===== config.mk =====
export PLATFORM = asap7
export DESIGN_NAME = hybrid_control_seq
export DESIGN_NICKNAME = d
export VERILOG_FILES = /design/src/rtl/hybrid_pkg.sv /design/src/rtl/hybrid_control_seq_jump_set_eval.sv /design/src/rtl/hybrid_control_seq.sv
export SDC_FILE = /design/constraint.sdc
export NUM_CORES = 2
export LEC_CHECK = 0
export ABC_AREA = 1
export BUFFER_PORTS_ARGS = -buffer_cell BUFx2_ASAP7_75t_R
export CORE_ASPECT_RATIO = 1.5
export CORE_UTILIZATION = 25
export CORNER = WC
export CTS_CLUSTER_SIZE = 40
export DETAILED_ROUTE_END_ITERATION = 8
export MAX_ROUTING_LAYER = M5
export PLACE_DENSITY_LB_ADDON = 0.3
export SYNTH_ARGS = -nofsm -noshare
export SYNTH_HDL_FRONTEND = slang
export SYNTH_HIERARCHICAL = 1
export SYNTH_MINIMUM_KEEP_SIZE = 0
export SYNTH_SLANG_ARGS = --single-unit

===== constraint.sdc =====
# times in ps, capacitances in fF
create_clock -name i_clock -period 4430 [get_ports i_clock]
set_input_delay 886 -clock i_clock [delete_from_list [all_inputs] [get_ports i_clock]]
set_output_delay 886 -clock i_clock [all_outputs]
set_load 0.5 [all_outputs]

===== src/rtl/hybrid_pkg.sv =====
// Shared types and constants for the hybrid phase-angle sequencer.
// Latency: n/a (types, constants and pure functions only).
// Backpressure: n/a.
package hybrid_pkg;

    typedef enum logic [1:0] {
        POS = 2'd0,
        ZA  = 2'd1,
        NEG = 2'd2,
        ZB  = 2'd3
    } state_t;

    // Raw/filtered jump conditions, c_pos in the MSB.
    typedef struct packed {
        logic c_pos;
        logic c_za;
        logic c_neg;
        logic c_zb;
    } cond_t;

    localparam logic [3:0] MOS_POS  = 4'b1001;
    localparam logic [3:0] MOS_ZERO = 4'b0011;
    localparam logic [3:0] MOS_NEG  = 4'b0110;

    localparam logic [1:0] SIG_POS  = 2'b01;
    localparam logic [1:0] SIG_ZERO = 2'b00;
    localparam logic [1:0] SIG_NEG  = 2'b11;

    function automatic int acc_width(input int data_w, input int mu_w, input int coef_w);
        return data_w + mu_w + coef_w + 2;
    endfunction

    function automatic logic [3:0] mos_of(input state_t s);
        case (s)
            POS:     return MOS_POS;
            NEG:     return MOS_NEG;
            default: return MOS_ZERO;
        endcase
    endfunction

    function automatic logic [1:0] sig_of(input state_t s);
        case (s)
            POS:     return SIG_POS;
            NEG:     return SIG_NEG;
            default: return SIG_ZERO;
        endcase
    endfunction

endpackage


===== src/rtl/hybrid_control_seq_jump_set_eval.sv =====
// Jump-set evaluator: full-precision products, then signed sums and sign extraction.
// Latency: 2 cycles from sample to raw condition bits (multiply stage, sum stage).
// Backpressure: none; accepts a new sample every cycle.
module jump_set_eval
    import hybrid_pkg::*;
#(
    parameter int              DATA_W = 14,
    parameter int              COEF_W = 32,
    parameter int              MU_W   = 32,
    parameter logic [MU_W-1:0] MU_Z1  = 86,
    parameter logic [MU_W-1:0] MU_Z2  = 90,
    parameter logic [MU_W-1:0] MU_VG  = 312000
) (
    input  logic                     i_clock,
    input  logic                     i_RESET,
    input  logic signed [DATA_W-1:0] vc,
    input  logic signed [DATA_W-1:0] ic,
    input  logic signed [COEF_W-1:0] cphi,
    input  logic signed [COEF_W-1:0] sphi,
    input  logic [1:0]               sigma,
    output logic [3:0]               cond
);

    localparam int ACC_W = acc_width(DATA_W, MU_W, COEF_W);
    localparam int PV_W  = DATA_W + MU_W + 1;
    localparam int T_W   = PV_W + 1;

    // Gains are unsigned; one extra zero bit makes them usable in signed products.
    localparam logic signed [MU_W:0] MU_Z1_S = {1'b0, MU_Z1};
    localparam logic signed [MU_W:0] MU_Z2_S = {1'b0, MU_Z2};
    localparam logic signed [MU_W:0] MU_VG_S = {1'b0, MU_VG};

    logic signed [PV_W-1:0]  z1_term, z2_term;
    logic signed [T_W-1:0]   vg_term, z1_net;
    logic signed [ACC_W-1:0] a_prod, b_prod, c_prod;
    logic signed [ACC_W-1:0] a_q, b_q, c_q;
    logic signed [ACC_W-1:0] s1, s2, s3;
    cond_t                   cond_d, cond_q;

    always_comb begin
        z1_term = PV_W'(MU_Z1_S) * PV_W'(vc);
        z2_term = PV_W'(MU_Z2_S) * PV_W'(ic);
        case (sigma)
            SIG_POS: vg_term = T_W'(MU_VG_S);
            SIG_NEG: vg_term = -T_W'(MU_VG_S);
            default: vg_term = '0;
        endcase
        z1_net = T_W'(z1_term) - vg_term;
        a_prod = ACC_W'(z1_net) * ACC_W'(sphi);
        b_prod = ACC_W'(z2_term) * ACC_W'(cphi);
        c_prod = ACC_W'(MU_VG_S) * ACC_W'(sphi);
    end

    always_comb begin
        s1 = a_q - b_q + c_q;
        s2 = a_q + b_q;
        s3 = a_q - b_q - c_q;
        cond_d.c_pos = ~s1[ACC_W-1];
        cond_d.c_za  =  s2[ACC_W-1];
        cond_d.c_neg =  s3[ACC_W-1];
        cond_d.c_zb  = ~s2[ACC_W-1];
    end

    always_ff @(posedge i_clock) begin
        if (i_RESET) begin
            a_q    <= '0;
            b_q    <= '0;
            c_q    <= '0;
            cond_q <= '0;
        end else begin
            a_q    <= a_prod;
            b_q    <= b_prod;
            c_q    <= c_prod;
            cond_q <= cond_d;
        end
    end

    assign cond = cond_q;

endmodule


===== src/rtl/hybrid_control_seq.sv =====
// Hybrid phase-angle sequencer: jump-set pipeline, debounce, dwell timer, gate FSM; dead-time with HYBRID_DEADTIME_EN.
// Latency: sample to raw condition 2 cycles, raw condition to new state DEB_N+1 cycles.
// Backpressure: none; free-running sample stream, jumps held off while dwell (or dead-time) runs.
module hybrid_control_seq
    import hybrid_pkg::*;
#(
    parameter int              DATA_W    = 14,
    parameter int              COEF_W    = 32,
    parameter int              MU_W      = 32,
    parameter logic [MU_W-1:0] MU_Z1     = 86,
    parameter logic [MU_W-1:0] MU_Z2     = 90,
    parameter logic [MU_W-1:0] MU_VG     = 312000,
    parameter int              DEB_N     = 2,
    parameter int              MIN_DWELL = 500,
    parameter int              DEADTIME  = 8
) (
    input  logic                     i_clock,
    input  logic                     i_RESET,
    input  logic signed [DATA_W-1:0] i_vC,
    input  logic signed [DATA_W-1:0] i_iC,
    input  logic signed [COEF_W-1:0] i_cphi,
    input  logic signed [COEF_W-1:0] i_sphi,
    input  logic                     i_mode,
    output logic [3:0]               o_MOSFET,
    output logic [1:0]               o_sigma,
    output logic                     o_jump,
    output logic [1:0]               o_state
);

    localparam int DEB_W   = $clog2(DEB_N + 1);
    localparam int DWELL_W = $clog2(MIN_DWELL + 1);

    state_t                state, nxt;
    logic [3:0]            raw_bits, filt_bits;
    cond_t                 filt;
    logic [3:0][DEB_W-1:0] deb_cnt;
    logic [DWELL_W-1:0]    dwell;
    logic                  blocked;
    logic                  take;

    jump_set_eval #(
        .DATA_W (DATA_W),
        .COEF_W (COEF_W),
        .MU_W   (MU_W),
        .MU_Z1  (MU_Z1),
        .MU_Z2  (MU_Z2),
        .MU_VG  (MU_VG)
    ) u_eval (
        .i_clock (i_clock),
        .i_RESET (i_RESET),
        .vc      (i_vC),
        .ic      (i_iC),
        .cphi    (i_cphi),
        .sphi    (i_sphi),
        .sigma   (o_sigma),
        .cond    (raw_bits)
    );

    always_comb begin
        filt_bits = '0;
        for (int i = 0; i < 4; i++) filt_bits[i] = (deb_cnt[i] == DEB_W'(DEB_N));
    end
    assign filt = cond_t'(filt_bits);

`ifdef HYBRID_DEADTIME_EN
    localparam int DT_W = (DEADTIME < 1) ? 1 : $clog2(DEADTIME + 1);
    logic [DT_W-1:0] dt_cnt;
    assign blocked = (dwell != '0) || (dt_cnt != '0);
`else
    // DEADTIME only has meaning in the dead-time build.
    logic unused_deadtime;
    assign unused_deadtime = |DEADTIME;
    assign blocked = (dwell != '0);
`endif

    // ZA and ZB always exit on their own condition, whatever the current mode.
    always_comb begin
        nxt = state;
        case (state)
            POS: if (filt.c_pos) nxt = i_mode ? NEG : ZA;
            ZA:  if (filt.c_za)  nxt = NEG;
            NEG: if (filt.c_neg) nxt = i_mode ? POS : ZB;
            ZB:  if (filt.c_zb)  nxt = POS;
            default: nxt = POS;
        endcase
    end

    assign take = !blocked && (nxt != state);

    always_ff @(posedge i_clock) begin
        if (i_RESET) begin
            state    <= POS;
            o_sigma  <= SIG_POS;
            o_MOSFET <= MOS_POS;
            o_jump   <= 1'b0;
            dwell    <= DWELL_W'(MIN_DWELL);
            deb_cnt  <= '0;
`ifdef HYBRID_DEADTIME_EN
            dt_cnt   <= '0;
`endif
        end else begin
            o_jump <= 1'b0;
            if (dwell != '0) dwell <= dwell - DWELL_W'(1);
            if (take) begin
                state   <= nxt;
                o_sigma <= sig_of(nxt);
                o_jump  <= 1'b1;
                dwell   <= DWELL_W'(MIN_DWELL);
                deb_cnt <= '0;
            end else begin
                // Counters stay cleared while jumps are blocked so each jump costs a full DEB_N.
                for (int i = 0; i < 4; i++) begin
                    if (blocked || !raw_bits[i])
                        deb_cnt[i] <= '0;
                    else if (deb_cnt[i] != DEB_W'(DEB_N))
                        deb_cnt[i] <= deb_cnt[i] + DEB_W'(1);
                end
            end
`ifdef HYBRID_DEADTIME_EN
            if (take) begin
                dt_cnt   <= DT_W'(DEADTIME);
                o_MOSFET <= (DEADTIME < 1) ? mos_of(nxt) : (mos_of(state) & mos_of(nxt));
            end else if (dt_cnt != '0) begin
                dt_cnt <= dt_cnt - DT_W'(1);
                if (dt_cnt == DT_W'(1)) o_MOSFET <= mos_of(state);
            end
`else
            if (take) o_MOSFET <= mos_of(nxt);
`endif
        end
    end

    assign o_state = state;

endmodule


===== asap7_excerpts/config.mk =====
# From asap7/config.mk (excerpt)
# A value set with ?= is a default, which the design's own settings replace.
export DONT_USE_CELLS          = *x1p*_ASAP7* *xp*_ASAP7*
export DONT_USE_CELLS          += SDF* ICG*
export MIN_ROUTING_LAYER       ?= M2
export MIN_CLK_ROUTING_LAYER   ?= M4
export MAX_ROUTING_LAYER       ?= M7

===== asap7_excerpts/tech.lef =====
# From asap7/lef/asap7_tech_1x_201209.lef (excerpt)
LAYER M1
  TYPE ROUTING ;
  DIRECTION VERTICAL ;
  PITCH 0.036 ;
  WIDTH 0.018 ;
END M1
LAYER M2
  TYPE ROUTING ;
  DIRECTION HORIZONTAL ;
  WIDTH 0.018 ;
  PITCH 0.045 0.036 ;
END M2
LAYER M3
  TYPE ROUTING ;
  DIRECTION VERTICAL ;
  PITCH 0.036 ;
  WIDTH 0.018 ;
END M3
LAYER M4
  TYPE ROUTING ;
  DIRECTION HORIZONTAL ;
  PITCH 0.048 ;
  WIDTH 0.024 ;
END M4
LAYER M5
  TYPE ROUTING ;
  DIRECTION VERTICAL ;
  PITCH 0.048 ;
  WIDTH 0.024 ;
END M5
LAYER M6
  TYPE ROUTING ;
  DIRECTION HORIZONTAL ;
  PITCH 0.064 ;
  WIDTH 0.032 ;
END M6
LAYER M7
  TYPE ROUTING ;
  DIRECTION VERTICAL ;
  PITCH 0.064 ;
  WIDTH 0.032 ;
  TYPE ROUTING ;
  DIRECTION VERTICAL ;
END M7
# From asap7/lef/asap7sc7p5t_28_R_1x_220121a.lef (excerpt)
SITE asap7sc7p5t
  CLASS CORE ;
  SIZE 0.054 BY 0.270 ;
END asap7sc7p5t

===== asap7_excerpts/setRC.tcl =====
# From asap7/setRC.tcl (excerpt)
# Resistance in kohm and capacitance in fF, per um of wire. Final timing uses extracted values instead.
set_layer_rc -layer M2 -resistance 4.62311E-02 -capacitance 1.84542E-01
set_layer_rc -layer M3 -resistance 3.63251E-02 -capacitance 1.53955E-01
set_layer_rc -layer M4 -resistance 2.03083E-02 -capacitance 1.89434E-01
set_layer_rc -layer M5 -resistance 1.93005E-02 -capacitance 1.71593E-01
set_layer_rc -layer M6 -resistance 1.18619E-02 -capacitance 1.76146E-01
set_layer_rc -layer M7 -resistance 1.25311E-02 -capacitance 1.47030E-01
set_wire_rc -signal -resistance 3.23151E-02 -capacitance 1.73323E-01
set_wire_rc -clock -resistance 5.13971E-02 -capacitance 1.44549E-01

===== asap7_excerpts/cells.lib =====
/* An excerpt, not the whole library; the values are those that the flow read. It holds, for a
   selection of cell families, the type with the most instances after synthesis. It also covers part
   of the worst setup path after synthesis. Delay tables are given for some arcs of that path, cut
   to the rows and columns near its slews and loads. Where several tables fit an arc's edges, the
   slowest sets its delay; tables that set no delay on this path are left out. Units and nominal
   conditions, the same in each file, are given once. Other cells, attributes and tables are
   omitted. */
/* asap7/lib/NLDM/asap7sc7p5t_INVBUF_RVT_SS_nldm_220122.lib.gz */
library (asap7sc7p5t_INVBUF_RVT_SS_nldm_211120) {
  delay_model : table_lookup;
  capacitive_load_unit (1,ff);
  leakage_power_unit : "1pW";
  time_unit : "1ps";
  voltage_unit : "1V";
  input_threshold_pct_fall : 50;
  input_threshold_pct_rise : 50;
  nom_temperature : 100;
  nom_voltage : 0.63;
  output_threshold_pct_fall : 50;
  output_threshold_pct_rise : 50;
  slew_lower_threshold_pct_fall : 10;
  slew_lower_threshold_pct_rise : 10;
  slew_upper_threshold_pct_fall : 90;
  slew_upper_threshold_pct_rise : 90;
  operating_conditions (PVT_0P63V_100C) {
    process : 1;
    temperature : 100;
    voltage : 0.63;
  }
  lu_table_template (delay_template_7x7_x1) {
    variable_1 : input_net_transition;
    variable_2 : total_output_net_capacitance;
  }
  cell (BUFx2_ASAP7_75t_R) {
    area : 0.0729;
    pin (Y) {
      direction : output;
      function : "A";
      timing () {
        related_pin : "A";
        timing_sense : positive_unate;
        timing_type : combinational;
        cell_rise (delay_template_7x7_x1) {
          index_1 ("5, 10, 20");
          index_2 ("5.76, 11.52, 23.04");
          values ( \
            "39.3654, 58.0474, 95.0163", \
            "41.1868, 59.9505, 96.839", \
            "44.8399, 63.53, 100.531" \
          );
        }
      }
    }
    pin (A) {
      direction : input;
      capacitance : 0.5065;
    }
  }
  cell (INVx1_ASAP7_75t_R) {
    area : 0.04374;
    leakage_power () {
      value : 707.158;
    }
    pin (Y) {
      direction : output;
      function : "!A";
      timing () {
        related_pin : "A";
        timing_sense : negative_unate;
        timing_type : combinational;
        cell_rise (delay_template_7x7_x1) {
          index_1 ("20, 40");
          index_2 ("0.72, 1.44, 2.88, 5.76");
          values ( \
            "15.21, 20.0288, 29.3156, 47.7034", \
            "20.1677, 26.8262, 36.9058, 55.3468" \
          );
        }
      }
    }
    pin (A) {
      direction : input;
      capacitance : 0.578766;
    }
  }
}
/* asap7/lib/NLDM/asap7sc7p5t_SIMPLE_RVT_SS_nldm_211120.lib.gz */
library (asap7sc7p5t_SIMPLE_RVT_SS_nldm_211120) {
  lu_table_template (delay_template_7x7_x1) {
    variable_1 : input_net_transition;
    variable_2 : total_output_net_capacitance;
  }
  cell (AND2x2_ASAP7_75t_R) {
    area : 0.08748;
    leakage_power () {
      value : 2258.46;
    }
    pin (Y) {
      direction : output;
      function : "(A * B)";
      timing () {
        related_pin : "B";
        timing_sense : positive_unate;
        timing_type : combinational;
        cell_rise (delay_template_7x7_x1) {
          index_1 ("20, 40");
          index_2 ("1.44, 2.88");
          values ( \
            "32.8624, 38.5289", \
            "39.1545, 44.7979" \
          );
        }
      }
    }
    pin (A) {
      direction : input;
      capacitance : 0.447496;
    }
    pin (B) {
      direction : input;
      capacitance : 0.490388;
    }
  }
  cell (FAx1_ASAP7_75t_R) {
    area : 0.20412;
    leakage_power () {
      value : 2874.07;
    }
    pin (CON) {
      direction : output;
      function : "(!A * !B) + (!A * !CI) + (!B * !CI)";
      timing () {
        related_pin : "A";
        timing_sense : negative_unate;
        timing_type : combinational;
        when : "(!B * CI)";
        cell_fall (delay_template_7x7_x1) {
          index_1 ("20, 40, 80, 160, 320");
          index_2 ("1.44, 2.88");
          values ( \
            "31.8265, 44.6516", \
            "37.3013, 50.1019", \
            "46.6109, 60.6849", \
            "60.5383, 77.3179", \
            "79.7614, 102.174" \
          );
        }
      }
    }
    pin (SN) {
      direction : output;
      function : "(A * B * !CI) + (A * !B * CI) + (!A * B * CI) + (!A * !B * !CI)";
    }
    pin (A) {
      direction : input;
      capacitance : 1.68142;
    }
    pin (B) {
      direction : input;
      capacitance : 1.83977;
    }
    pin (CI) {
      direction : input;
      capacitance : 1.3961;
    }
  }
  cell (NOR2x1_ASAP7_75t_R) {
    area : 0.08748;
    leakage_power () {
      value : 1352.53;
    }
    pin (Y) {
      direction : output;
      function : "(!A * !B)";
      timing () {
        related_pin : "B";
        timing_sense : negative_unate;
        timing_type : combinational;
        cell_rise (delay_template_7x7_x1) {
          index_1 ("10, 20");
          index_2 ("1.44, 2.88, 5.76");
          values ( \
            "18.2622, 27.5688, 45.9378", \
            "21.2471, 30.6211, 48.9933" \
          );
        }
      }
    }
    pin (A) {
      direction : input;
      capacitance : 0.940205;
    }
    pin (B) {
      direction : input;
      capacitance : 0.955654;
    }
  }
  cell (XOR2x2_ASAP7_75t_R) {
    area : 0.16038;
    leakage_power () {
      value : 3291.53;
    }
    pin (Y) {
      direction : output;
      function : "(A * !B) + (!A * B)";
    }
    pin (A) {
      direction : input;
      capacitance : 0.847255;
    }
    pin (B) {
      direction : input;
      capacitance : 0.901156;
    }
  }
}

# Word level (Yosys, flattened, before mapping)

Cells that the tools add are included.
Widths: inputs -> output; s select.

Output and inout bits: 9
Input bits: 95
Bits in registers: 270

Bitwise logic cells: 2
Add/sub/neg operators: 10
Multiplexer cells: 11
Multiply operators: 5
Eq/ne operators: 15
Reductions and logical operators: 18

Operators by type and width:

| kind                   | number |
|---|---|
| $add 80x80->80         | 2 |
| $sub 80x80->80         | 2 |
| $pmux 48 s2            | 1 |
| $mul 48x32->80         | 1 |
| $mul 21x32->53         | 1 |
| $sub 22x48->48         | 1 |
| $mul 14x32->46 const A | 1 |
| $mul 7x14->21 const A  | 2 |
| $eq 2x2->1 const B     | 8 |
| $mux 2                 | 6 |
| $reduce_or 3->1        | 4 |
| $reduce_bool 9->1      | 1 |
| $sub 9x1->9 const B    | 1 |
| $add 2x1->2 const B    | 4 |
| $ne 2x2->1 const B     | 4 |
| $pmux 2 s4             | 1 |
| $pmux 4 s2             | 1 |
| $logic_not 1->1        | 5 |
| $eq 2x1->1 const B     | 2 |
| $logic_not 2->1        | 2 |
| $logic_or 1x1->1       | 4 |
| $pmux 2 s2             | 1 |
| $ne 2x2->1             | 1 |
| $not 1->1              | 2 |
| 3 further kinds        | 3 |

# Depth between registers and ports, before layout

Word-level depth: 6
Gate-level depth with buffers: 69
Mapped depth without buffers: 64

# Modules after synthesis

The synthesis kept the hierarchy.

Modules (own cells, without submodules):

| module             | times used | area an instance (um^2) | cells each | sequential area each (um^2) |
|---|---|---|---|---|
| jump_set_eval      | 1          | 1037.105                | 9978       | 52.780 |
| hybrid_control_seq | 1          | 22.891                  | 175        | 7.290 |

# Worst setup path after synthesis

Ideal clock, no wire load.

Kind: input to register
From: in i_vC[0]
To: reg u_eval.a_q[65]
Library setup time: 29.5 ps
Buffers on the path: 7
Data arrival time: 3736.3 ps
Slack: 664.2 ps
Stages: 53
Path through: BUFx2 > NOR2x1 > NOR2x1 > NOR2x1 > OR3x1 > BUFx2 > BUFx2 > INVx1 > FAx1 > FAx1 > FAx1 > OAI21x1 > MAJx2 > AND3x1 > AO21x1 > AND2x2 > AO21x1 > AO21x1 > [17 not listed] > NAND2x1 > OA21x2 > AO21x1 > FAx1 > FAx1 > FAx1 > INVx1 > FAx1 > XOR2x2 > AO21x1 > AO21x1 > AND2x2 > NOR2x1 > OAI21x1 > INVx1 > NOR2x1 > OR3x1 > AND3x1

Cells in the longest elaborated chain, start to end: 3

Ends and longest elaborated chain:

| element              | line                                   | text |
|---|---|---|
| from (decl)          | hybrid_control_seq.sv:19               | `input logic signed [DATA_W-1:0] i_vC,` |
| $mul 7x14->21        | hybrid_control_seq_jump_set_eval.sv:41 | `z1_term = PV_W'(MU_Z1_S) * PV_W'(vc);` |
| $sub 22x48->48       | hybrid_control_seq_jump_set_eval.sv:48 | `z1_net = T_W'(z1_term) - vg_term;` |
| $mul 48x32->80       | hybrid_control_seq_jump_set_eval.sv:49 | `a_prod = ACC_W'(z1_net) * ACC_W'(sphi);` |
| to (signal assigned) | hybrid_control_seq_jump_set_eval.sv:71 | `a_q <= a_prod;` |
| to (decl)            | hybrid_control_seq_jump_set_eval.sv:36 | `logic signed [ACC_W-1:0] a_q, b_q, c_q;` |

No other way between the ends.
A chain may end at the register's enable or synchronous reset.

# Worst setup path in the final report

From: in i_vC[0]
To: reg u_eval.a_q[72]

Same word-level chain as after synthesis.

# Cells and area after synthesis, for the excerpt's cell types

Instances and area:

| cell type                     | number | area (um^2) |
|---|---|---|
| INVx1                         | 2974   | 130.083 |
| FAx1                          | 1505   | 307.201 |
| AND2x2                        | 1212   | 106.026 |
| NOR2x1                        | 990    | 86.605 |
| XOR2x2                        | 676    | 108.417 |
| BUFx2                         | 321    | 23.401 |
| types not in the excerpt (43) | 2475   | 298.263 |
| total                         | 10153  | 1059.995 |

# Cell delays on the worst setup path before layout

Ideal clock, no wire load.

Kind: input to register
Arrival at the input port: 886.0 ps

Arc by arc:

| cell type       | pins      | edges        | slew at the input (ps) | fanout | output load (fF) | cell delay (ps) | arrival at the output (ps) |
|---|---|---|---|---|---|---|---|
| BUFx2           | A -> Y    | rise -> rise | 0.0                    | 10     | 6.10             | 38.6            | 924.6 |
| NOR2x1          | A -> Y    | rise -> fall | 48.6                   | 3      | 3.08             | 39.8            | 964.5 |
| NOR2x1          | A -> Y    | fall -> rise | 44.5                   | 2      | 1.45             | 28.6            | 993.1 |
| NOR2x1          | B -> Y    | rise -> fall | 31.8                   | 2      | 1.58             | 23.9            | 1016.9 |
| OR3x1           | A -> Y    | fall -> fall | 24.1                   | 5      | 2.64             | 57.4            | 1074.4 |
| BUFx2           | A -> Y    | fall -> fall | 37.9                   | 10     | 5.44             | 50.9            | 1125.3 |
| BUFx2           | A -> Y    | fall -> fall | 34.2                   | 10     | 5.52             | 49.8            | 1175.1 |
| INVx1           | A -> Y    | fall -> rise | 34.5                   | 1      | 1.68             | 26.6            | 1201.7 |
| FAx1            | A -> CON  | rise -> fall | 32.9                   | 1      | 1.68             | 37.5            | 1239.2 |
| FAx1            | A -> CON  | fall -> rise | 51.8                   | 3      | 2.66             | 67.1            | 1306.3 |
| FAx1            | A -> CON  | rise -> fall | 108.5                  | 3      | 2.04             | 57.8            | 1364.1 |
| OAI21x1         | A1 -> Y   | fall -> rise | 70.4                   | 2      | 1.08             | 33.6            | 1397.7 |
| [31 not listed] | n/a       | n/a          | n/a                    | n/a    | n/a              | n/a             | n/a |
| FAx1            | B -> CON  | fall -> rise | 33.9                   | 2      | 1.81             | 53.9            | 3331.4 |
| FAx1            | CON -> SN | rise -> fall | 165.2                  | 2      | 1.85             | 60.1            | 3391.6 |
| XOR2x2          | B -> Y    | fall -> rise | 174.3                  | 8      | 4.94             | 99.0            | 3490.5 |
| AO21x1          | A1 -> Y   | rise -> rise | 46.7                   | 2      | 1.04             | 36.0            | 3526.5 |
| AO21x1          | B -> Y    | rise -> rise | 22.8                   | 2      | 0.98             | 27.6            | 3554.1 |
| AND2x2          | B -> Y    | rise -> rise | 21.4                   | 2      | 1.48             | 33.5            | 3587.5 |
| NOR2x1          | B -> Y    | rise -> fall | 19.7                   | 1      | 1.17             | 17.7            | 3605.2 |
| OAI21x1         | B -> Y    | fall -> rise | 26.6                   | 1      | 0.58             | 13.9            | 3619.1 |
| INVx1           | A -> Y    | rise -> fall | 22.4                   | 2      | 1.46             | 18.1            | 3637.2 |
| NOR2x1          | B -> Y    | fall -> rise | 19.8                   | 3      | 2.44             | 27.7            | 3664.9 |
| OR3x1           | C -> Y    | rise -> rise | 43.8                   | 2      | 1.09             | 35.4            | 3700.3 |
| AND3x1          | A -> Y    | rise -> rise | 24.1                   | 1      | 0.52             | 36.0            | 3736.3 |

Data arrival time: 3736.3 ps
Required time: 4400.5 ps
Slack: 664.2 ps

==> metrics <==
# DRC 0; Final Hold Fails 0; Final Cycle Share 0.835; DR iter-0 viols 1401; Routed Antenna Nets 0; Syn Inst Count 10.2k; I/O Buffers 103; final slew viol count 0; Cell variety after synth 49; status completed; setup TNS 0 ps; most frequent cells in the layout 2970 x INVx1, 1505 x FAx1, 1212 x AND2x2, 990 x NOR2x1, 676 x XOR2x2; number of global-route vias before repair 72.1k; Max stage delay on crit path 125 ps; placed insts 11.0k; commonest non-fill, non-tap cell in the layout INVx1; WS Path Type input pin to register; Post-CTS Setup Repair Bufs 0; critical path's slowest cell FAx1; Worst EP required 4511 ps; sequential share of the synthesized area 0.0567; largest net degree at the start of global routing 38; post-CTS sizing 0; CTS Buf Count 16; Non-Filler Instances 11.0k; total die area 4510 µm²; max_cap viols 0; GPL Wtd Cong 0.672; fmax 270 MHz; Layout Skew 10.7 ps; Period minus WS final 3698 ps; worst hold path class register to register; CTS HTree Levels 1; Clock transition at path regs 21 ps; setup violators final 0; dpl hpwl 25000 µm; # IOs 104; worst slew pin tran 255 ps; buffer depth of the longest clock path 3; DR WL/cell 2.55 µm; vias 71.8k; CTS tree done; worst reg2reg setup slack 1786 ps; first-pass GRT wire length 41900 µm; std cell rows 295; Die W 55.2 µm; layout cell share with drive strength beyond 1 0.252; routed wire length 28000 µm; clock latency on the worst-skew pair 111 ps; CP Capture Type register; RSZ-0062 raised after global routing false; startpoint types input pin; Area Growth Syn to Fin 2.72%; FF+latch count, synth 206; hold buffers post-CTS 0; Yosys warnings 33; 1st-pass router iterations 4; total grt overflow 0; Final Cell Area 1090 µm²; mapped cell area 1060 µm²; gr usage total 0.0978; relative slew slack 0.204; Avg Synthesized Cell Area 0.104 µm²; DP Area 1080 µm²; vias per cell 6.54; Die Span Y 81.7 µm; CTS Sinks 206; crit-path most repeated cell INVx1; core area 4230 µm²; initial core utilization 0.250; worst-path maximum fanout 23; Antenna diodes 0; Arr. time, crit path 3779 ps; fin nets 11.7k; Mapped Nets 11.8k; Clock Root Buffer BUFx16f
## worst paths after layout
| kind | cells after the start | end | start |
|---|---|---|---|
| max | 63 | u_eval/a_q[72] | i_vC[0] |
| min | 1 | dwell[8] | dwell[8] |
| max reg2reg | 53 | u_eval/a_q[72] | o_sigma[0] |
| min reg2reg | 1 | dwell[8] | dwell[8] |
## Yosys cell counts, drive strengths merged
cell type | n | area, µm²
AND5 | 3 | 0.350
OR3 | 55 | 4.81
AO32 | 26 | 3.03
FA | 1505 | 307
OAI21 | 194 | 22.6
OA211 | 14 | 1.63
AOI21 | 275 | 32.1
BUF | 333 | 25.2
AND2 | 1215 | 106
AO21 | 447 | 39.1
AO221 | 38 | 5.54
NOR3 | 24 | 3.98
AO22 | 11 | 1.44
MAJ | 50 | 6.56
DFFHQN | 206 | 60.1
AOI211 | 9 | 1.57
AO31 | 1 | 0.233
AND4 | 11 | 1.12
XOR2 | 677 | 109
OA22 | 8 | 1.17
INV | 2984 | 131
AOI22 | 19 | 2.77
OAI22 | 7 | 1.02
OR5 | 2 | 0.233
XNOR2 | 90 | 14.4
AND3 | 145 | 12.8
AOI221 | 8 | 1.63
NAND2 | 561 | 49.4
OA21 | 163 | 16.6
NOR2 | 997 | 87.6
NAND3 | 37 | 6.20
OR4 | 17 | 1.74
OR2 | 21 | 1.84
## area by class of cell
| class | instances | area (µm²) |
|---|---|---|
| inverters | 2984 | 131 |
| clock buffers | 18 | 7.16 |
| flip-flops and latches | 206 | 60.1 |
| clock inverters | 10 | 2.41 |
| well taps | 887 | 25.9 |
| fillers | 20377 | 3140 |
| repair buffers | 245 | 18.5 |
| multi-input cells | 6630 | 844 |
## critical path: cells and delay by family
kind	cells	cell delay [ps]
fa+ha+maj	12	862
buf+inv	17	712
simple gates	19	665
compound gates	13	474
xor+xnor	2	152
## state kept, by name (all words and copies together), names as in the netlist
signal	count
u_eval/a_q	79
u_eval/b_q	53
u_eval/c_q	45
dwell	9
deb_cnt	8
o_MOSFET	4
u_eval/cond	4
o_state	2
o_jump	1
o_sigma	1
## routing by layer
layer	vias up	wire, µm	global-route usage	part of all wire
M2	43576	8720	0.139	0.31
M4	167	1340	0.00983	0.048
M7	-	0	-	0
M1	25830	-	-	-
M3	2241	17500	0.198	0.62
M6	0	0	-	0
M5	0	477	0.00764	0.017
## logic make-up after synthesis
logic type	synth area share
flip-flops	0.0567
buffers and inverters	0.147
adder cells (fa/ha/maj)	0.296
AO/OA/AOI/OAI	0.123
XOR/XNOR	0.116
AND/OR/NAND/NOR	0.261
## metrics by stage
stage / hold slack, ps / worst slack (ps) / util
floorplan: 84.5 / 664 / -
global placement: 86.2 / 620 / 0.255
detailed placement: 87.3 / 619 / 0.255
CTS: 87.6 / 734 / 0.257
global route: 88.7 / 577 / 0.257
finish: 87.4 / 732 / 0.257
Power is not shown: default switching activity piles up to over one toggle a cycle in this logic, so the estimate is an artifact.
